This run uses the IHP SG13G2 PDK with a modified .lib file. The gates' delay, capacitance and power values were changed, so the results differ from those of the original IHP SG13G2. The other PDK files (.lef, .gds, wire RC) are unchanged.

$ cat config.mk
export PLATFORM = ihp-sg13g2
export DESIGN_NAME = voice_sequencer
export DESIGN_NICKNAME = d
export VERILOG_FILES = /design/src/rtl/voice_sequencer.sv
export SDC_FILE = /design/constraint.sdc
export NUM_CORES = 1
export LEC_CHECK = 0
export BUFFER_PORTS_ARGS = -buffer_cell sg13g2_buf_2
export CAP_MARGIN = 20
export CORE_AREA = 22 22 168 171
export DETAILED_ROUTE_END_ITERATION = 7
export DIE_AREA = 0 0 190 193
export LIB_FILES = /design/modified/sg13g2_stdcell_typ_1p20V_25C.lib
export PLACE_DENSITY = 0.8
export REMOVE_ABC_BUFFERS = 1
export SLEW_MARGIN = 20
export SYNTH_ARGS = -nofsm -noshare
export SYNTH_HDL_FRONTEND = slang
export SYNTH_SLANG_ARGS = --single-unit
export TNS_END_PERCENT = 5
$ cat constraint.sdc
create_clock -name clk_i -period 3.2 [get_ports clk_i]
set_input_delay 0.32 -clock clk_i [delete_from_list [all_inputs] [get_ports clk_i]]
set_output_delay 0.32 -clock clk_i [all_outputs]
set_load 0.02 [all_outputs]
$ cat src/rtl/voice_sequencer.sv
`default_nettype none
// ============================================================================
// Module   : voice_sequencer
// Brief    : Per-sample scheduler that walks voices 0..2 through the
//            envelope start/ready handshake and accumulates a 12-bit mix.
// Revision : 1.0 - initial release
// ============================================================================
module voice_sequencer #(
  parameter int TIMEOUT_CYCLES = 64
) (
  input  logic        clk_i,
  input  logic        rst_i,
  input  logic        tick_i,
  input  logic [2:0]  gate_i,
  input  logic [11:0] attack_i,
  input  logic [11:0] decay_i,
  input  logic [11:0] sustain_i,
  input  logic [11:0] release_i,
  input  logic [29:0] wave_i,
  input  logic [2:0]  mute_i,
  input  logic        clr_flags_i,
  output logic        env_start_o,
  output logic [1:0]  env_voice_idx_o,
  output logic        env_gate_o,
  output logic [3:0]  env_attack_o,
  output logic [3:0]  env_decay_o,
  output logic [3:0]  env_sustain_o,
  output logic [3:0]  env_release_o,
  output logic [9:0]  env_wave_o,
  input  logic        env_ready_i,
  input  logic [9:0]  env_wave_i,
  output logic [11:0] mix_o,
  output logic        mix_valid_o,
  output logic        busy_o,
  output logic        overrun_o,
  output logic        timeout_o
);

  typedef enum logic [1:0] {
    IDLE  = 2'd0,
    START = 2'd1,
    WAIT  = 2'd2
  } state_t;

  // Last wait-counter value before a silent voice is abandoned.
  localparam logic [7:0] C_WAIT_LAST = 8'(TIMEOUT_CYCLES - 1);

  state_t      state_q, state_d;
  logic [1:0]  voice_q, voice_d;
  logic [11:0] acc_q, acc_d;
  logic [7:0]  wcnt_q, wcnt_d;
  logic [11:0] mix_q, mix_d;
  logic        mix_valid_q, mix_valid_d;
  logic        overrun_q, overrun_d;
  logic        timeout_q, timeout_d;

  // Frame snapshot of the configuration, taken when a tick is accepted.
  logic [2:0]  gate_q, mute_q;
  logic [11:0] att_q, dec_q, sus_q, rel_q;
  logic [29:0] wave_q;

  logic        w_load;
  logic        w_mute;
  logic        w_done;
  logic [9:0]  w_add;
  logic [11:0] w_sum;

  // State, counters, result and flag registers.
  always_ff @(posedge clk_i or posedge rst_i) begin
    if (rst_i) begin
      state_q     <= IDLE;
      voice_q     <= 2'd0;
      acc_q       <= 12'd0;
      wcnt_q      <= 8'd0;
      mix_q       <= 12'd0;
      mix_valid_q <= 1'b0;
      overrun_q   <= 1'b0;
      timeout_q   <= 1'b0;
    end else begin
      state_q     <= state_d;
      voice_q     <= voice_d;
      acc_q       <= acc_d;
      wcnt_q      <= wcnt_d;
      mix_q       <= mix_d;
      mix_valid_q <= mix_valid_d;
      overrun_q   <= overrun_d;
      timeout_q   <= timeout_d;
    end
  end

  // Shadow registers capture the whole configuration on an accepted tick.
  always_ff @(posedge clk_i or posedge rst_i) begin
    if (rst_i) begin
      gate_q <= 3'd0;
      mute_q <= 3'd0;
      att_q  <= 12'd0;
      dec_q  <= 12'd0;
      sus_q  <= 12'd0;
      rel_q  <= 12'd0;
      wave_q <= 30'd0;
    end else if (w_load) begin
      gate_q <= gate_i;
      mute_q <= mute_i;
      att_q  <= attack_i;
      dec_q  <= decay_i;
      sus_q  <= sustain_i;
      rel_q  <= release_i;
      wave_q <= wave_i;
    end
  end

  // Select the active voice's snapshot fields for the envelope.
  always_comb begin
    env_gate_o    = 1'b0;
    env_attack_o  = 4'd0;
    env_decay_o   = 4'd0;
    env_sustain_o = 4'd0;
    env_release_o = 4'd0;
    env_wave_o    = 10'd0;
    w_mute        = 1'b0;
    case (voice_q)
      2'd0: begin
        env_gate_o    = gate_q[0];
        env_attack_o  = att_q[3:0];
        env_decay_o   = dec_q[3:0];
        env_sustain_o = sus_q[3:0];
        env_release_o = rel_q[3:0];
        env_wave_o    = wave_q[9:0];
        w_mute        = mute_q[0];
      end
      2'd1: begin
        env_gate_o    = gate_q[1];
        env_attack_o  = att_q[7:4];
        env_decay_o   = dec_q[7:4];
        env_sustain_o = sus_q[7:4];
        env_release_o = rel_q[7:4];
        env_wave_o    = wave_q[19:10];
        w_mute        = mute_q[1];
      end
      2'd2: begin
        env_gate_o    = gate_q[2];
        env_attack_o  = att_q[11:8];
        env_decay_o   = dec_q[11:8];
        env_sustain_o = sus_q[11:8];
        env_release_o = rel_q[11:8];
        env_wave_o    = wave_q[29:20];
        w_mute        = mute_q[2];
      end
      default: ;
    endcase
  end

  // Next-state logic: handshake sequencing, accumulation and sticky flags.
  always_comb begin
    state_d     = state_q;
    voice_d     = voice_q;
    acc_d       = acc_q;
    wcnt_d      = wcnt_q;
    mix_d       = mix_q;
    mix_valid_d = 1'b0;
    overrun_d   = overrun_q;
    timeout_d   = timeout_q;
    w_load      = 1'b0;
    w_done      = 1'b0;
    w_add       = 10'd0;
    w_sum       = acc_q;

    // Clear first so that a same-cycle set event below takes priority.
    if (clr_flags_i) begin
      overrun_d = 1'b0;
      timeout_d = 1'b0;
    end

    case (state_q)
      IDLE: begin
        if (tick_i) begin
          w_load  = 1'b1;
          voice_d = 2'd0;
          acc_d   = 12'd0;
          state_d = START;
        end
      end
      START: begin
        wcnt_d  = 8'd0;
        state_d = WAIT;
      end
      WAIT: begin
        if (env_ready_i) begin
          w_done = 1'b1;
          w_add  = w_mute ? 10'd0 : env_wave_i;
        end else if (wcnt_q == C_WAIT_LAST) begin
          w_done    = 1'b1;
          timeout_d = 1'b1;
        end else begin
          wcnt_d = wcnt_q + 8'd1;
        end
        w_sum = acc_q + {2'b00, w_add};
        if (w_done) begin
          acc_d = w_sum;
          if (voice_q == 2'd2) begin
            mix_d       = w_sum;
            mix_valid_d = 1'b1;
            state_d     = IDLE;
          end else begin
            voice_d = voice_q + 2'd1;
            state_d = START;
          end
        end
      end
      default: state_d = IDLE;
    endcase

    // A tick outside IDLE is dropped, including on the final ready cycle.
    if (tick_i && (state_q != IDLE)) begin
      overrun_d = 1'b1;
    end
  end

  assign env_start_o     = (state_q == START);
  assign busy_o          = (state_q != IDLE);
  assign env_voice_idx_o = voice_q;
  assign mix_o           = mix_q;
  assign mix_valid_o     = mix_valid_q;
  assign overrun_o       = overrun_q;
  assign timeout_o       = timeout_q;

endmodule
`default_nettype wire

$ cat ihp-sg13g2_excerpts/config.mk
# Some lines of ihp-sg13g2/config.mk
# The design's config.mk overrides what is set with ?=.
export DONT_USE_CELLS += \
sg13g2_lgcp_1 \
sg13g2_sighold \
sg13g2_slgcp_1 \
sg13g2_dfrbp_2
export IO_PLACER_V ?= Metal2
export IO_PLACER_H ?= Metal3
export MIN_ROUTING_LAYER    ?= Metal2
export MAX_ROUTING_LAYER    ?= Metal5
$ cat ihp-sg13g2_excerpts/tech.lef
# Some lines of ihp-sg13g2/lef/sg13g2_tech.lef
LAYER Metal1
  TYPE ROUTING ;
  DIRECTION HORIZONTAL ;
  PITCH 0.42 ;
  WIDTH 0.16 ;
END Metal1
LAYER Metal2
  TYPE ROUTING ;
  DIRECTION VERTICAL ;
  PITCH 0.48 ;
  WIDTH 0.20 ;
END Metal2
LAYER Metal3
  TYPE ROUTING ;
  DIRECTION HORIZONTAL ;
  PITCH 0.42 ;
  WIDTH 0.20 ;
END Metal3
LAYER Metal4
  TYPE ROUTING ;
  DIRECTION VERTICAL ;
  PITCH 0.48 ;
  WIDTH 0.20 ;
END Metal4
LAYER Metal5
  TYPE ROUTING ;
  DIRECTION HORIZONTAL ;
  PITCH 0.42 ;
  WIDTH 0.20 ;
END Metal5
# Some lines of ihp-sg13g2/lef/sg13g2_stdcell.lef
SITE CoreSite
  CLASS CORE ;
  SIZE 0.48 BY 3.78 ;
END CoreSite
$ cat ihp-sg13g2_excerpts/setRC.tcl
# Some lines of ihp-sg13g2/setRC.tcl
# Resistance in kohm and capacitance in pF, per um of wire. Final timing uses extracted values instead.
set_layer_rc -layer Metal2 -resistance 2.53519E-03 -capacitance 1.69121E-04
set_layer_rc -layer Metal3 -resistance 1.54329E-03 -capacitance 1.82832E-04
set_layer_rc -layer Metal4 -resistance 6.31424E-04 -capacitance 1.66454E-04
set_layer_rc -layer Metal5 -resistance 6.84051E-04 -capacitance 8.57431E-05
set_wire_rc -signal -resistance 2.07259E-03 -capacitance 1.73072E-04
set_wire_rc -clock -resistance 2.48603E-03 -capacitance 1.44812E-04
$ cat ihp-sg13g2_excerpts/modified/cells.lib
/* modified .lib: these are not the original PDK's values */
/* An excerpt, not the whole library; the values are the modified ones that the flow read. Cells:
   for some kinds of gate, the type with the most total area after synthesis (run 1). It also covers
   part of the worst setup path after synthesis (run 1). Delay tables are given for some arcs of
   that path, cut to the rows and columns near its slews and loads. Of an arc's conditions, only
   those that set its delay on the path are kept. Further tables are examples, with their first few
   index points only. Other cells, attributes and tables are omitted. */
/* /design/modified/sg13g2_stdcell_typ_1p20V_25C.lib (modified) */
library (sg13g2_stdcell_typ_1p20V_25C) {
  delay_model : table_lookup;
  capacitive_load_unit (1,pf);
  leakage_power_unit : "1pW";
  time_unit : "1ns";
  voltage_unit : "1V";
  nom_voltage : 1.2;
  power_lut_template (POWER_7x7ds1) {
    variable_1 : input_transition_time;
    variable_2 : total_output_net_capacitance;
  }
  lu_table_template (TIMING_DELAY_7x7ds1) {
    variable_1 : input_net_transition;
    variable_2 : total_output_net_capacitance;
  }
  power_lut_template (passive_POWER_7x1ds1) {
    variable_1 : input_transition_time;
  }
  cell (sg13g2_a21oi_1) {
    area : 9.072;
    cell_leakage_power : 96.1607;
    pin (Y) {
      direction : "output";
      function : "!((A1*A2)+B1)";
      max_capacitance : 0.3;
    }
    pin (A1) {
      direction : "input";
      capacitance : 0.00316462;
    }
    pin (A2) {
      direction : "input";
      capacitance : 0.00320196;
    }
    pin (B1) {
      direction : "input";
      capacitance : 0.0030222;
    }
  }
  cell (sg13g2_a221oi_1) {
    area : 14.5152;
    pin (Y) {
      direction : "output";
      function : "!((A1*A2)+(B1*B2)+C1)";
      max_capacitance : 0.3;
      timing () {
        related_pin : "B1";
        timing_sense : negative_unate;
        timing_type : combinational;
        when : "(A1 * !A2 * B2 * !C1)";
        cell_fall (TIMING_DELAY_7x7ds1) {
          index_1 ("0.0186, 0.0966");
          index_2 ("0.001, 0.0234");
          values ( \
            "0.0516395, 0.158814", \
            "0.0872758, 0.20664" \
          );
        }
      }
    }
    pin (A1) {
      direction : "input";
      capacitance : 0.00311488;
    }
    pin (A2) {
      direction : "input";
      capacitance : 0.00315259;
    }
    pin (B1) {
      direction : "input";
      capacitance : 0.00307076;
    }
    pin (B2) {
      direction : "input";
      capacitance : 0.00317162;
    }
    pin (C1) {
      direction : "input";
      capacitance : 0.0029987;
    }
  }
  cell (sg13g2_and2_1) {
    area : 9.072;
    cell_leakage_power : 112.84;
    pin (X) {
      direction : "output";
      function : "(A*B)";
      max_capacitance : 0.3;
      timing () {
        related_pin : "A";
        timing_sense : positive_unate;
        timing_type : combinational;
        cell_rise (TIMING_DELAY_7x7ds1) {
          index_1 ("0.0186, 0.0966, 0.174");
          index_2 ("0.001, 0.0234, 0.039");
          values ( \
            "0.0722643, 0.147239, 0.194876", \
            "0.107351, 0.183387, 0.23094", \
            "0.130376, 0.207313, 0.255112" \
          );
        }
      }
    }
    pin (A) {
      direction : "input";
      capacitance : 0.00289852;
    }
    pin (B) {
      direction : "input";
      capacitance : 0.00289118;
    }
  }
  cell (sg13g2_buf_1) {
    area : 7.2576;
    cell_leakage_power : 116.936;
    pin (X) {
      direction : "output";
      function : "A";
      max_capacitance : 0.3;
    }
    pin (A) {
      direction : "input";
      capacitance : 0.00298767;
    }
  }
  cell (sg13g2_buf_2) {
    area : 9.072;
    pin (X) {
      direction : "output";
      function : "A";
      max_capacitance : 0.6;
      timing () {
        related_pin : "A";
        timing_sense : positive_unate;
        timing_type : combinational;
        cell_rise (TIMING_DELAY_7x7ds1) {
          index_1 ("0.0966, 0.174");
          index_2 ("0.001, 0.0468");
          values ( \
            "0.0897681, 0.158134", \
            "0.113024, 0.182812" \
          );
        }
      }
    }
    pin (A) {
      direction : "input";
      capacitance : 0.00345742;
    }
  }
  cell (sg13g2_dfrbpq_1) {
    area : 48.9888;
    cell_leakage_power : 290.994;
    pin (Q) {
      direction : "output";
      function : "IQ";
      max_capacitance : 0.3;
      timing () {
        related_pin : "CLK";
        timing_sense : non_unate;
        timing_type : rising_edge;
        cell_rise (TIMING_DELAY_7x7ds1) {
          index_1 ("0.0186, 0.0966, 0.174");
          index_2 ("0.0234, 0.039, 0.0648");
          values ( \
            "0.279161, 0.333739, 0.424295", \
            "0.327225, 0.381949, 0.472054", \
            "0.359415, 0.414125, 0.504217" \
          );
        }
      }
    }
    pin (CLK) {
      direction : "input";
      capacitance : 0.00396064;
      internal_power () {
        rise_power (passive_POWER_7x1ds1) {
          index_1 ("0.0186, 0.0966");
          values ( \
            "0.0171225, 0.0165238" \
          );
        }
      }
    }
    pin (D) {
      direction : "input";
      capacitance : 0.00203006;
    }
    pin (RESET_B) {
      direction : "input";
      capacitance : 0.00727392;
    }
    ff (IQ,IQN) {
      clear : "RESET_B'";
      clocked_on : "CLK";
      next_state : "D";
    }
  }
  cell (sg13g2_inv_1) {
    area : 5.4432;
    cell_leakage_power : 66.7834;
    pin (Y) {
      direction : "output";
      function : "!(A)";
      max_capacitance : 0.3;
      timing () {
        related_pin : "A";
        timing_sense : negative_unate;
        timing_type : combinational;
        cell_rise (TIMING_DELAY_7x7ds1) {
          index_1 ("0.0186, 0.0966");
          index_2 ("0.001, 0.0234, 0.039");
          values ( \
            "0.0156292, 0.0645216, 0.0973841", \
            "0.0302734, 0.096808, 0.13098" \
          );
        }
      }
    }
    pin (A) {
      direction : "input";
      capacitance : 0.00341227;
    }
  }
  cell (sg13g2_mux2_1) {
    area : 18.144;
    cell_leakage_power : 214.315;
    pin (X) {
      direction : "output";
      function : "(!S*A0)+(S*A1)";
      max_capacitance : 0.3;
      timing () {
        related_pin : "S";
        timing_sense : negative_unate;
        timing_type : combinational;
        when : "(A0 * !A1)";
        cell_fall (TIMING_DELAY_7x7ds1) {
          index_1 ("0.174, 0.3294, 0.6408");
          index_2 ("0.001, 0.0234");
          values ( \
            "0.21066, 0.282477", \
            "0.243922, 0.315842", \
            "0.292575, 0.36452" \
          );
        }
      }
      internal_power () {
        related_pin : "S";
        rise_power (POWER_7x7ds1) {
          index_1 ("0.0186, 0.0966, 0.174");
          index_2 ("0.001, 0.0234");
          values ( \
            "0.0161567, 0.0168341", \
            "0.0159941, 0.0166372", \
            "0.0159385, 0.0164556" \
          );
        }
      }
    }
    pin (A0) {
      direction : "input";
      capacitance : 0.00392058;
    }
    pin (A1) {
      direction : "input";
      capacitance : 0.0040673;
    }
    pin (S) {
      direction : "input";
      capacitance : 0.00712094;
    }
  }
  cell (sg13g2_nand2_1) {
    area : 7.2576;
    cell_leakage_power : 76.3709;
    pin (Y) {
      direction : "output";
      function : "!(A*B)";
      max_capacitance : 0.3;
      timing () {
        related_pin : "A";
        timing_sense : negative_unate;
        timing_type : combinational;
        cell_rise (TIMING_DELAY_7x7ds1) {
          index_1 ("0.0186, 0.0966, 0.174");
          index_2 ("0.001, 0.0234");
          values ( \
            "0.0184016, 0.0703568", \
            "0.0354015, 0.104906", \
            "0.0438852, 0.132279" \
          );
        }
      }
    }
    pin (A) {
      direction : "input";
      capacitance : 0.00303023;
    }
    pin (B) {
      direction : "input";
      capacitance : 0.00312703;
    }
  }
  cell (sg13g2_nor2b_1) {
    area : 9.072;
    cell_leakage_power : 109.417;
    pin (Y) {
      direction : "output";
      function : "!(A+!B_N)";
      max_capacitance : 0.3;
    }
    pin (A) {
      direction : "input";
      capacitance : 0.00371282;
    }
    pin (B_N) {
      direction : "input";
      capacitance : 0.00287773;
    }
  }
  cell (sg13g2_nor4_1) {
    area : 10.8864;
    pin (Y) {
      direction : "output";
      function : "!(A+B+C+D)";
      max_capacitance : 0.3;
      timing () {
        related_pin : "A";
        timing_sense : negative_unate;
        timing_type : combinational;
        cell_rise (TIMING_DELAY_7x7ds1) {
          index_1 ("0.0966, 0.174, 0.3294");
          index_2 ("0.001, 0.0234");
          values ( \
            "0.155277, 0.44954", \
            "0.173813, 0.47078", \
            "0.199122, 0.508374" \
          );
        }
      }
    }
    pin (A) {
      direction : "input";
      capacitance : 0.00379317;
    }
    pin (B) {
      direction : "input";
      capacitance : 0.00381381;
    }
    pin (C) {
      direction : "input";
      capacitance : 0.00377486;
    }
    pin (D) {
      direction : "input";
      capacitance : 0.00359739;
    }
  }
  cell (sg13g2_o21ai_1) {
    area : 9.072;
    cell_leakage_power : 150.702;
    pin (Y) {
      direction : "output";
      function : "!((A1+A2)*B1)";
      max_capacitance : 0.3;
      timing () {
        related_pin : "A1";
        timing_sense : negative_unate;
        timing_type : combinational;
        cell_fall (TIMING_DELAY_7x7ds1) {
          index_1 ("0.0186, 0.0966, 0.174");
          index_2 ("0.001, 0.0234");
          values ( \
            "0.0403181, 0.123004", \
            "0.0636946, 0.153603", \
            "0.0782008, 0.179479" \
          );
        }
      }
      internal_power () {
        related_pin : "B1";
        rise_power (POWER_7x7ds1) {
          index_1 ("0.0186, 0.0966, 0.174");
          index_2 ("0.001, 0.0234");
          values ( \
            "0.00293444, 0.0038243", \
            "0.00266869, 0.00341533", \
            "0.00292561, 0.00316469" \
          );
        }
      }
    }
    pin (A1) {
      direction : "input";
      capacitance : 0.00421444;
    }
    pin (A2) {
      direction : "input";
      capacitance : 0.00417575;
    }
    pin (B1) {
      direction : "input";
      capacitance : 0.00401204;
    }
  }
  cell (sg13g2_or2_1) {
    area : 9.072;
    cell_leakage_power : 71.2349;
    pin (X) {
      direction : "output";
      function : "(A+B)";
      max_capacitance : 0.3;
      timing () {
        related_pin : "A";
        timing_sense : positive_unate;
        timing_type : combinational;
        cell_rise (TIMING_DELAY_7x7ds1) {
          index_1 ("0.0186, 0.0966, 0.174");
          index_2 ("0.001, 0.0234, 0.039");
          values ( \
            "0.0434024, 0.0942026, 0.127646", \
            "0.0720184, 0.123222, 0.156706", \
            "0.0904727, 0.142345, 0.175798" \
          );
        }
      }
    }
    pin (A) {
      direction : "input";
      capacitance : 0.00266625;
    }
    pin (B) {
      direction : "input";
      capacitance : 0.00248089;
    }
  }
  cell (sg13g2_xnor2_1) {
    area : 14.5152;
    cell_leakage_power : 130.494;
    pin (Y) {
      direction : "output";
      function : "!(A^B)";
      max_capacitance : 0.3;
      timing () {
        related_pin : "A";
        timing_sense : non_unate;
        timing_type : combinational;
        cell_rise (TIMING_DELAY_7x7ds1) {
          index_1 ("0.0186, 0.0966, 0.174");
          index_2 ("0.001, 0.0234, 0.039");
          values ( \
            "0.0391652, 0.134219, 0.19897", \
            "0.0589952, 0.15738, 0.222393", \
            "0.071314, 0.177384, 0.242959" \
          );
        }
      }
    }
    pin (A) {
      direction : "input";
      capacitance : 0.00781429;
    }
    pin (B) {
      direction : "input";
      capacitance : 0.00707275;
    }
  }
}
# results with the modified .lib
-- Use of the excerpt's cells after synthesis (run 1)
- cells by type (cell type ; count ; area of all instances (µm²)):
    dfrbpq_1 ; 123 ; 6025.6
    mux2_1 ; 89 ; 1614.8
    o21ai_1 ; 69 ; 626.0
    nand2_1 ; 52 ; 377.4
    a21oi_1 ; 38 ; 344.7
    nor2b_1 ; 34 ; 308.4
    buf_1 ; 37 ; 268.5
    xnor2_1 ; 13 ; 188.7
    a221oi_1 ; 7 ; 101.6
    and2_1 ; 10 ; 90.7
    buf_2 ; 10 ; 90.7
    inv_1 ; 16 ; 87.1
    or2_1 ; 8 ; 72.6
    nor4_1 ; 4 ; 43.5
    other types (14) ; 118 ; 1200.6
    all cells ; 628 ; 11441.0

-- Slew, load and delay along the worst setup path after synthesis (run 1)
OpenSTA, ideal clock, no wires.
- kind: register to register
- launch clock arrival: 0.0000 ns
- arc by arc (cell type ; arc ; edge in and out ; slew at the input (ns) ; output load (pF) ; cell delay (ns) ; arrival at the output (ns)):
    dfrbpq_1 ; CLK -> Q ; rise -> rise ; 0.0000 ; 0.0376 ; 0.3174 ; 0.3174
    mux2_1 ; S -> X ; rise -> fall ; 0.2016 ; 0.0063 ; 0.2336 ; 0.5510
    a221oi_1 ; A2 -> Y ; fall -> rise ; 0.0490 ; 0.0035 ; 0.1728 ; 0.7237
    buf_2 ; A -> X ; rise -> rise ; 0.1298 ; 0.0121 ; 0.1165 ; 0.8402
    a221oi_1 ; B1 -> Y ; rise -> fall ; 0.0393 ; 0.0038 ; 0.0751 ; 0.9153
    nor4_1 ; A -> Y ; fall -> rise ; 0.0987 ; 0.0057 ; 0.2181 ; 1.1334
    a221oi_1 ; A2 -> Y ; rise -> fall ; 0.1774 ; 0.0156 ; 0.2120 ; 1.3453
    nor2_1 ; B -> Y ; fall -> rise ; 0.1678 ; 0.0087 ; 0.1384 ; 1.4837
    o21ai_1 ; A1 -> Y ; rise -> fall ; 0.1229 ; 0.0032 ; 0.0778 ; 1.5616
    a22oi_1 ; A2 -> Y ; fall -> rise ; 0.0590 ; 0.0020 ; 0.0938 ; 1.6553
- arrival: 1.6553 ns
- required time: 3.0346 ns
- slack: 1.3793 ns

# results with the modified .lib
==> results of run 1 <==
critical path: cells and delay by family, from the launching register on:
family          cells  cell delay [ps]
buf+inv             1              190
simple gates        3              600
flops               1              270
compound gates      5             1240
power by group through the flow:
| stage | clock (mW) | sequential (mW) | combinational [mW] |
|---|---|---|---|
| after floorplan | 0 | 5.02 | 2.35 |
| after global placement | 0 | 4.93 | 2.67 |
| after detailed placement | 0 | 4.97 | 2.71 |
| after CTS | 2.51 | 4.95 | 2.74 |
| after global routing | 2.59 | 5.00 | 2.92 |
| final | 2.49 | 4.95 | 2.72 |
flip-flops by register name (all words and copies together), names as in the netlist, 3 cells and up:
signal and flops:
gate_q 3, sus_q 12, dec_q 12, att_q 12, mix_o 12, wcnt_q 8, wave_q 30, mute_q 3
rel_q 12, acc_q 12
cells by family (layout without fill, tap and decap cells):
group                     count (synthesis)  count (layout)  share of synthesized area [%]
and+or+nand+nor                         197             197                           15.2
AOI/OAI and AO/OA                       137             137                           11.7
DFF                                     123             123                           52.7
muxes                                    89              89                           14.1
buffers and inverters                    65             283                           4.15
xor gates and xnor gates                 17              17                           2.16
layer usage:
layer	share of wire, %	up-vias	GRT usage [%]
Metal2	53	2443	23.1
Metal1	-	2731	-
Metal5	0	-	0
Metal4	2.9	0	0.100
Metal3	44	148	13.7
cell type report:
type	instances	area share [%]
Clock buffer	54	10.8
Multi-Input combinational cell	440	34.3
Inverter	16	0.604
Sequential cell	123	41.8
Timing Repair Buffer	213	12.5
cells in the mapped netlist, types with 10 or more instances:
cell type | instances | area (um2)
mux2_1 | 89 | 1610
a21oi_1 | 38 | 345
nand2_1 | 52 | 377
buf_1 | 37 | 269
dfrbpq_1 | 123 | 6030
xnor2_1 | 13 | 189
and2_1 | 10 | 90.7
nor2b_1 | 34 | 308
o21ai_1 | 69 | 626
inv_1 | 16 | 87.1
nand3b_1 | 18 | 229
buf_2 | 10 | 90.7
nand3_1 | 17 | 154
a22oi_1 | 15 | 163
nor2_1 | 32 | 232
through the flow:
step	total power, mW	utilization [%]	instances
2_1_floorplan	7.37	-	579
3_3_place_gp	7.60	59.8	792
3_5_place_dp	7.68	59.8	792
4_1_cts	10.2	67.0	846
5_1_grt	10.5	67.0	846
6_report	10.2	67.0	846
how the worst max path moves through the flow:
stage | start | to | slack, ps | cells after the start
floorplan | state_q[0] | acc_q[2] | -1260 | 5
global placement | env_voice_idx_o[1] | acc_q[10] | 920 | 9
detailed placement | env_voice_idx_o[1] | acc_q[10] | 740 | 9
CTS | env_voice_idx_o[1] | acc_q[10] | 730 | 9
global route | env_voice_idx_o[1] | acc_q[10] | 500 | 9
finish | env_voice_idx_o[1] | acc_q[10] | 730 | 9
cell usage in the layout, fill, tap and decap left out, drive strengths merged, types with 6 or more instances in the layout:
cell    instances
nand2          52
nand3b         18
mux2           89
and2           10
nand3          17
a221oi          7
o21ai          69
buf           267
a21o            8
or2             8
xnor2          13
inv            16
a22oi          15
dfrbpq        123
a21oi          38
nor2b          35
nor3            6
nor2           32
nand4           6
==> results_dict.tcl, run 1 <==
set metrics [dict create \
    cts_setup_buffers 0 \
    gp_congestion 0.622 \
    multiInputGateArea_mm2 0.00494 \
    path_cells "buf_1 > nor2b_2 > a221oi_1 > a221oi_1 > nor4_1 > a221oi_1 > nor2_1 > o21ai_1 > a22oi_1" \
    seqPwrFrac_pct 48.7 \
    die_h_um 193 \
    dieArea_mm2 0.0367 \
    r2r_cells 9 \
    hp-start "clr_flags_i" \
    synth_cell_types 28 \
    fin_tns_setup_ps 0 \
    wl_per_cell_um 28.9 \
    ios 145 \
    required_ps 3420 \
    p_leak_nw 452 \
    p_int_mw 7.89 \
    grt_max_degree 17 \
    cpMostUsedCell "a221oi_1" \
    yosysWarnings 1 \
    grt_antenna_before_repair 0 \
    route.metal3.wl_mm 10.8 \
    max_freq_mhz 404 \
    coreArea_mm2 0.0215 \
    layout-drive-gt1-share_pct 23.5 \
    netlist_instances 628 \
    crit_fanout 8 \
    min_to "timeout_o" \
    start_util_pct 53.2 \
    num-fill-cells 951 \
    setup_viol 0 \
    antenna_cells 0 \
    p_per_area_mw_per_mm2 705 \
    cts_hold_buf 0 \
    r2r_setup_slack_ps 730 \
    wirelength_mm 24.4 \
    peakVddDrop_uv 7590 \
    fin_nets 942 \
    drc 0 \
    violations "fanout limit" \
    end_kind "flip-flop" \
    fin_worst_skew_ps 8.75 \
    cts.reportedPaths.clkPinSlew_ps 20 \
    cts.path.max_buffers 3 \
    syn_area_per_cell_um2 18.2 \
    netlist_area_mm2 0.0114 \
    cp_slowest_stage_delay_ps 540 \
    swShare_pct 22.3 \
    ant_nets 0 \
    vias 5322 \
    first_pass_iters 7 \
    run_status "complete, but fails checks" \
    num_rows 39 \
    cts_resized 0 \
    rsz0062_at_grt "no" \
    drv_slew 0 \
    rr_startpoint "env_voice_idx_o[1]" \
    worst_slew_pin_slew_ps 611 \
    synth_seq_area_share_pct 52.7 \
    cts-root-buf "buf_8" \
    htree_levels 5 \
    well_tap_count 0 \
    fin_crit_ps 2470 \
    metal2Wirelength_mm 12.9 \
    area_growth_pct 25.9 \
    worst_setup_path_start_kind "flip-flop" \
    comb_power_share_pct 26.8 \
    holdPathStages 3 \
    finalCritPeriodShare_pct 77.3 \
    io_buffers 144 \
    pwr-share-clk_pct 24.5 \
    drtIter0Drc 250 \
    hold_path.class "input pin to flip-flop" \
    gr-usage-all-layers_pct 8.94 \
    hold_viol_final 0 \
    seqCellArea_mm2 0.00603 \
    grt_pass1_vias 5379 \
    r2r-end "acc_q[10]" \
    stdcell_area_mm2 0.0144 \
    metal4_length_um 705 \
    grt_first_pass_wirelength_mm 37.5 \
    synth_seq_cells 123 \
    pre_cts_slack_ps 735 \
    setup_ws_ps 726 \
    clk_latency_ps 390 \
    drv_cap 0 \
    via_per_inst 6.29 \
    cts_tree "built" \
    numCtsBuffers 49 \
    die_w_um 190 \
    dp_hpwl_mm 18.9 \
    grt_overflow 0 \
    slew_headroom_pct 75.6 \
    crit_slowest_cell "a221oi_1" \
    clock_sinks 123 \
    critPathArrivalTime_ps 2690 \
    worstSetupPathType "flip-flop to flip-flop" \
    placed_area_mm2 0.0129 \
    p_sw_mw 2.27 \
    drv_fanout 1 \
    ys.flop_type "dfrbpq_1" \
    whs_ps 130 \
]
Note: power is estimated with default switching activity, not from simulation.
==> run 2, diff against run 1 <==
--- a/config.mk
+++ b/config.mk
@@ -5,13 +5,14 @@
 export SDC_FILE = /design/constraint.sdc
 export NUM_CORES = 1
 export LEC_CHECK = 0
+export ABC_AREA = 1
 export BUFFER_PORTS_ARGS = -buffer_cell sg13g2_buf_2
 export CAP_MARGIN = 20
-export CORE_AREA = 22 22 168 171
+export CORE_AREA = 22 22 169 172
 export DETAILED_ROUTE_END_ITERATION = 7
-export DIE_AREA = 0 0 190 193
+export DIE_AREA = 0 0 191 194
 export LIB_FILES = /design/modified/sg13g2_stdcell_typ_1p20V_25C.lib
-export PLACE_DENSITY = 0.8
+export PLACE_DENSITY = 0.77
 export REMOVE_ABC_BUFFERS = 1
 export SLEW_MARGIN = 20
 export SYNTH_ARGS = -nofsm -noshare
==> constraint.sdc (replaced) <==
create_clock -name clk_i -period 2.2 [get_ports clk_i]
set_input_delay 0.22 -clock clk_i [delete_from_list [all_inputs] [get_ports clk_i]]
set_output_delay 0.22 -clock clk_i [all_outputs]
set_load 0.02 [all_outputs]
# results with the modified .lib
==> results_dict.tcl, run 2 <==
set metrics [dict create \
    drv_fanout 1 \
    ys_top_cells_by_area "dfrbpq_1, mux2_1, nand2_1" \
    finalNonFillerCells 791 \
    top_register "wave_q" \
    dieArea_mm2 0.0371 \
    syn_area_per_cell_um2 18.8 \
    num_rows 39 \
    required_ps 1980 \
    fin_crit_ps 1900 \
    clk_latency_ps 390 \
    synth_seq_cells 123 \
    die_w_um 191 \
    drtIter0Drc 118 \
    synth_commonest_cells "nand2_1, dfrbpq_1, mux2_1, nand3_1, inv_1" \
    metal4_length_um 423 \
    grt_antenna_before_repair 0 \
    cts_setup_buffers 0 \
    ios 145 \
    hold_path.class "input pin to flip-flop" \
    cts-root-buf "buf_8" \
    start_util_pct 48.0 \
    vias 4566 \
    ant_nets 0 \
    antenna_cells 0 \
    hold_viol_final 0 \
    cts.path.max_buffers 3 \
    gr-usage-all-layers_pct 8.26 \
    first_pass_iters 4 \
    area_growth_pct 30.3 \
    p_per_area_mw_per_mm2 1060 \
    synth_seq_area_share_pct 58.0 \
    coreArea_mm2 0.0217 \
    netlist_instances 554 \
    synthDominantCellAreaShare_pct 58.0 \
    final_cell_mix "buf_2, nand2_1, dfrbpq_1" \
    fin_worst_skew_ps 5.87 \
    cts.reportedPaths.clkPinSlew_ps 30 \
    synth_cell_types 21 \
    wirelength_mm 22.4 \
    clock_sinks 123 \
    drc 0 \
    layout-drive-gt1-share_pct 27.7 \
    well_tap_count 0 \
    worst_slew_pin_slew_ps 514 \
    rsz0062_at_grt "no" \
    grt_pass1_vias 4998 \
    violations "fanout limit" \
    drv_slew 0 \
    cts_hold_buf 2 \
    gp_congestion 0.599 \
    worst_setup_path_start_kind "flip-flop" \
    dpl.cell_count 735 \
    yosysWarnings 1 \
    via_per_inst 5.77 \
    drv_cap 0 \
    grt_first_pass_wirelength_mm 34.4 \
    finalCritPeriodShare_pct 86.4 \
    dp_hpwl_mm 17.5 \
    netlist_area_mm2 0.0104 \
    cts_tree "built" \
    synth_top_area_cell "dfrbpq_1" \
    yosysMostFrequentCell "nand2_1" \
    metal2Wirelength_mm 11.3 \
    r2r_cells 17 \
    power_mw 14.4 \
    p_leak_nw 492 \
    htree_levels 5 \
    route.metal3.wl_mm 10.7 \
    grt_overflow 0 \
    wl_per_cell_um 28.3 \
    grt_max_degree 17 \
    crit_fanout 8 \
    layout_commonest_cell "buf_2" \
    largest_reg_flops 30 \
    worstSetupPathType "flip-flop to output pin" \
    holdPathStages 2 \
    slew_headroom_pct 79.5 \
    peakVddDrop_uv 22300 \
    setup_viol 0 \
    ys.flop_type "dfrbpq_1" \
    die_h_um 194 \
    run_status "complete, but fails checks" \
    critPathArrivalTime_ps 1680 \
    io_buffers 144 \
    max_freq_mhz 526 \
    cts_resized 0 \
    numCtsBuffers 49 \
    fin_nets 887 \
    end_kind "output pin" \
]
-- run 2: cell types whose count changed after synthesis, moves of 19 or more --
| cell | before | now |
|---|---|---|
| nor2b_1 | 34 | 0 |
| nand2_1 | 52 | 144 |
| buf_1 | 37 | 18 |
| inv_1 | 16 | 41 |
| a21oi_1 | 38 | 2 |
| o21ai_1 | 69 | 30 |
| nand3_1 | 17 | 56 |
| nor2_1 | 32 | 3 |
-- run 2: kinds of logic (layout without fill, tap and decap cells) --
| logic type | count (synthesis) | after routing | share of synthesized area, % |
|---|---|---|---|
| XOR/XNOR | 13 | 13 | 1.82 |
| flip-flops | 123 | 123 | 58.0 |
| AO/OA/AOI/OAI | 38 | 38 | 3.47 |
| AND/OR/NAND/NOR | 227 | 227 | 17.5 |
| buffers and inverters | 66 | 303 | 4.00 |
| multiplexers | 87 | 87 | 15.2 |
-- run 2: per-layer routing --
layer   vias up  share of wire [%]  global-route usage [%]
Metal4        0                1.9                  0.0494
Metal5        -                  0                       0
Metal1     2400                  -                       -
Metal2     2085                 50                    19.5
Metal3       81                 48                    14.1
-- run 2: final timing paths --
path	startpoint	slack (ps)	endpoint
min in group asynchronous	rst_i	380	dec_q[4]
min reg2reg	mix_o[4]	340	mix_o[4]
max reg2reg	env_voice_idx_o[0]	370	acc_q[11]
min	decay_i[5]	40	dec_q[5]
max in group asynchronous	rst_i	1350	gate_q[2]
max	env_voice_idx_o[1]	300	env_attack_o[3]
-- run 2: power by group --
group	total (mW)	internal [mW]	switching [mW]
Clock	3.62	2.56	1.06
Sequential	7.15	6.75	0.398
Combinational	3.60	1.89	1.71
-- run 2: layout make-up --
type	instances	area, um2
inverter	45	252
fill	1032	8110
sequential	123	6030
timing repair buffer	204	1760
multi-input combinational	365	3950
clock buffer	54	1550
-- run 2: critical path, cell delays in order, from the launching register on --
cell	delay, ps
dfrbpq_1	320
nand2_1	100
inv_1	160
buf_1	240
buf_1	220
nand2_1	80
nand3_1	60
buf_2	100
-- run 2: through the flow --
step                      setup TNS [ps]  hold slack [ps]  util, %  setup WS (ps)  cell area (um2)
after floorplan                  -254640              308        -          -2160            10200
after global placement                 0              326     55.2            519            12000
after detailed placement               0              331     55.2            405            12000
after CTS                              0             19.5     62.5            284            13500
after global routing                   0             13.8     62.5            164            13500
final                                  0             42.8     62.5            300            13500
==> run 3, diff against run 2 <==
--- a/config.mk
+++ b/config.mk
@@ -11,6 +11,7 @@
 export CORE_AREA = 22 22 169 172
 export DETAILED_ROUTE_END_ITERATION = 7
 export DIE_AREA = 0 0 191 194
+export GPL_TIMING_DRIVEN = 0
 export LIB_FILES = /design/modified/sg13g2_stdcell_typ_1p20V_25C.lib
 export PLACE_DENSITY = 0.77
 export REMOVE_ABC_BUFFERS = 1
# results with the modified .lib
==> results_dict.tcl, run 3 (same netlist as run 2, synthesis figures left out) <==
set metrics [dict create \
    antenna_cells 0 \
    dieArea_mm2 0.0371 \
    setup_viol 0 \
    die_h_um 194 \
    end_kind "flip-flop" \
    clock_sinks 123 \
    htree_levels 5 \
    placed_area_mm2 0.0119 \
    grt_first_pass_wirelength_mm 35.7 \
    run_status "complete, but fails checks" \
    p_leak_nw 490 \
    cts-root-buf "buf_8" \
    grt_max_degree 17 \
    top_register "wave_q" \
    stdcell_area_mm2 0.0135 \
    wl_per_cell_um 29.6 \
    r2r_setup_slack_ps 210 \
    fin_crit_ps 1990 \
    required_ps 2440 \
    rsz0062_at_grt "no" \
    drc 0 \
    largest_reg_flops 30 \
    io_buffers 144 \
    final_cell_mix "buf_2, nand2_1, dfrbpq_1" \
    ios 145 \
    fin_nets 885 \
    p_per_area_mw_per_mm2 1070 \
    slew_headroom_pct 87.9 \
    fin_worst_skew_ps 3.77 \
    cts.path.max_buffers 3 \
    violations "fanout limit" \
    cts_setup_buffers 0 \
    ant_nets 0 \
    drv_slew 0 \
    wirelength_mm 23.3 \
    vias 4627 \
    drv_cap 0 \
    grt_overflow 0 \
    grt_antenna_before_repair 0 \
    first_pass_iters 4 \
    drv_fanout 1 \
    crit_fanout 8 \
    finalCritPeriodShare_pct 90.6 \
    worst_slew_pin_slew_ps 304 \
    numCtsBuffers 49 \
    via_per_inst 5.86 \
    layout_commonest_cell "buf_2" \
    die_w_um 191 \
    setup_ws_ps 207 \
    peakVddDrop_uv 13700 \
    num_rows 39 \
    clk_latency_ps 390 \
    cts_tree "built" \
    max_freq_mhz 502 \
    drtIter0Drc 217 \
    well_tap_count 0 \
    hold_viol_final 0 \
    critPathArrivalTime_ps 2230 \
    layout-drive-gt1-share_pct 27.6 \
    hold_path.class "input pin to flip-flop" \
    gr-usage-all-layers_pct 8.50 \
    dp_hpwl_mm 18.0 \
    gp_congestion 0.588 \
    worst_setup_path_start_kind "flip-flop" \
    coreArea_mm2 0.0217 \
    cts.reportedPaths.clkPinSlew_ps 20 \
    grt_pass1_vias 5041 \
    area_growth_pct 30.1 \
    pre_cts_slack_ps 185 \
    start_util_pct 48.0 \
    worstSetupPathType "flip-flop to flip-flop" \
    power_mw 14.4 \
]
[run 3: cell count changes in the layout (fill, tap and decap cells not counted), sizes merged]
cell         change
buf              -1
dlygate4sd3      -1
[run 3: worst paths after layout]
check	from	end	depth (start not counted)
hold reg to reg	mix_o[10]	mix_o[10]	2
setup reg to reg	env_voice_idx_o[0]	acc_q[11]	23
setup / recovery	env_voice_idx_o[0]	acc_q[11]	23
hold / removal	tick_i	overrun_o	3
max in group asynchronous	rst_i	wcnt_q[5]	6
min in group asynchronous	rst_i	wave_q[10]	3
[run 3: stage by stage]
step	TNS, ps	utilization, %	std cells	hold WS [ps]
after global placement	-409180	53.3	677	326
after floorplan	-254640	-	533	308
after detailed placement	0	55.2	734	332
final	0	62.4	789	15.7
after CTS	0	62.4	789	2.51
after global routing	0	62.4	789	1.06
[run 3: timing repair]
action                                  4_1_cts  5_1_grt
hold buffers                                  1        0
gates resized for setup                       0        1
endpoints found under the hold margin         1        0
endpoints found under the setup margin        0        4
[run 3: worst max-delay path, stage by stage (launching register included)]
cell	delay, ps
dfrbpq_1	300
inv_2	60
nand3_1	50
nand2_2	50
nor2_2	60
buf_1	140
buf_2	150
nand3_1	120
o21ai_1	170
nand2_1	60
nand2_1	60
nand2_2	50
nand2_2	40
nand2_2	40
nand2_2	40
nand2_2	40
nand3_1	60
nand3_1	80
nand3_1	80
nand2_2	60
nand2_2	30
nand2_2	50
nand2_2	30
nand2_1	40
[run 3: layout make-up]
type,instances,area [um2]
Multi-Input combinational cell,365,3950
Timing Repair Buffer,202,1740
Fill cell,1042,8140
Inverter,45,252
Clock buffer,54,1550
Sequential cell,123,6030
[run 3: metal layers]
layer | vias to the layer above | track usage [%] | routed length [um] | share of wire [%]
Metal2 | 2154 | 20.8 | 12200 | 52
Metal5 | - | 0 | 0 | 0
Metal3 | 67 | 14.0 | 10800 | 46
Metal1 | 2406 | - | - | -
Metal4 | 0 | 0.0494 | 366 | 1.6
[run 3: power by group]
part	switching, mW	total (mW)	internal [mW]
sequential	0.399	7.15	6.75
combinational	1.75	3.63	1.88
clock	1.07	3.63	2.56
total	3.22	14.4	11.2
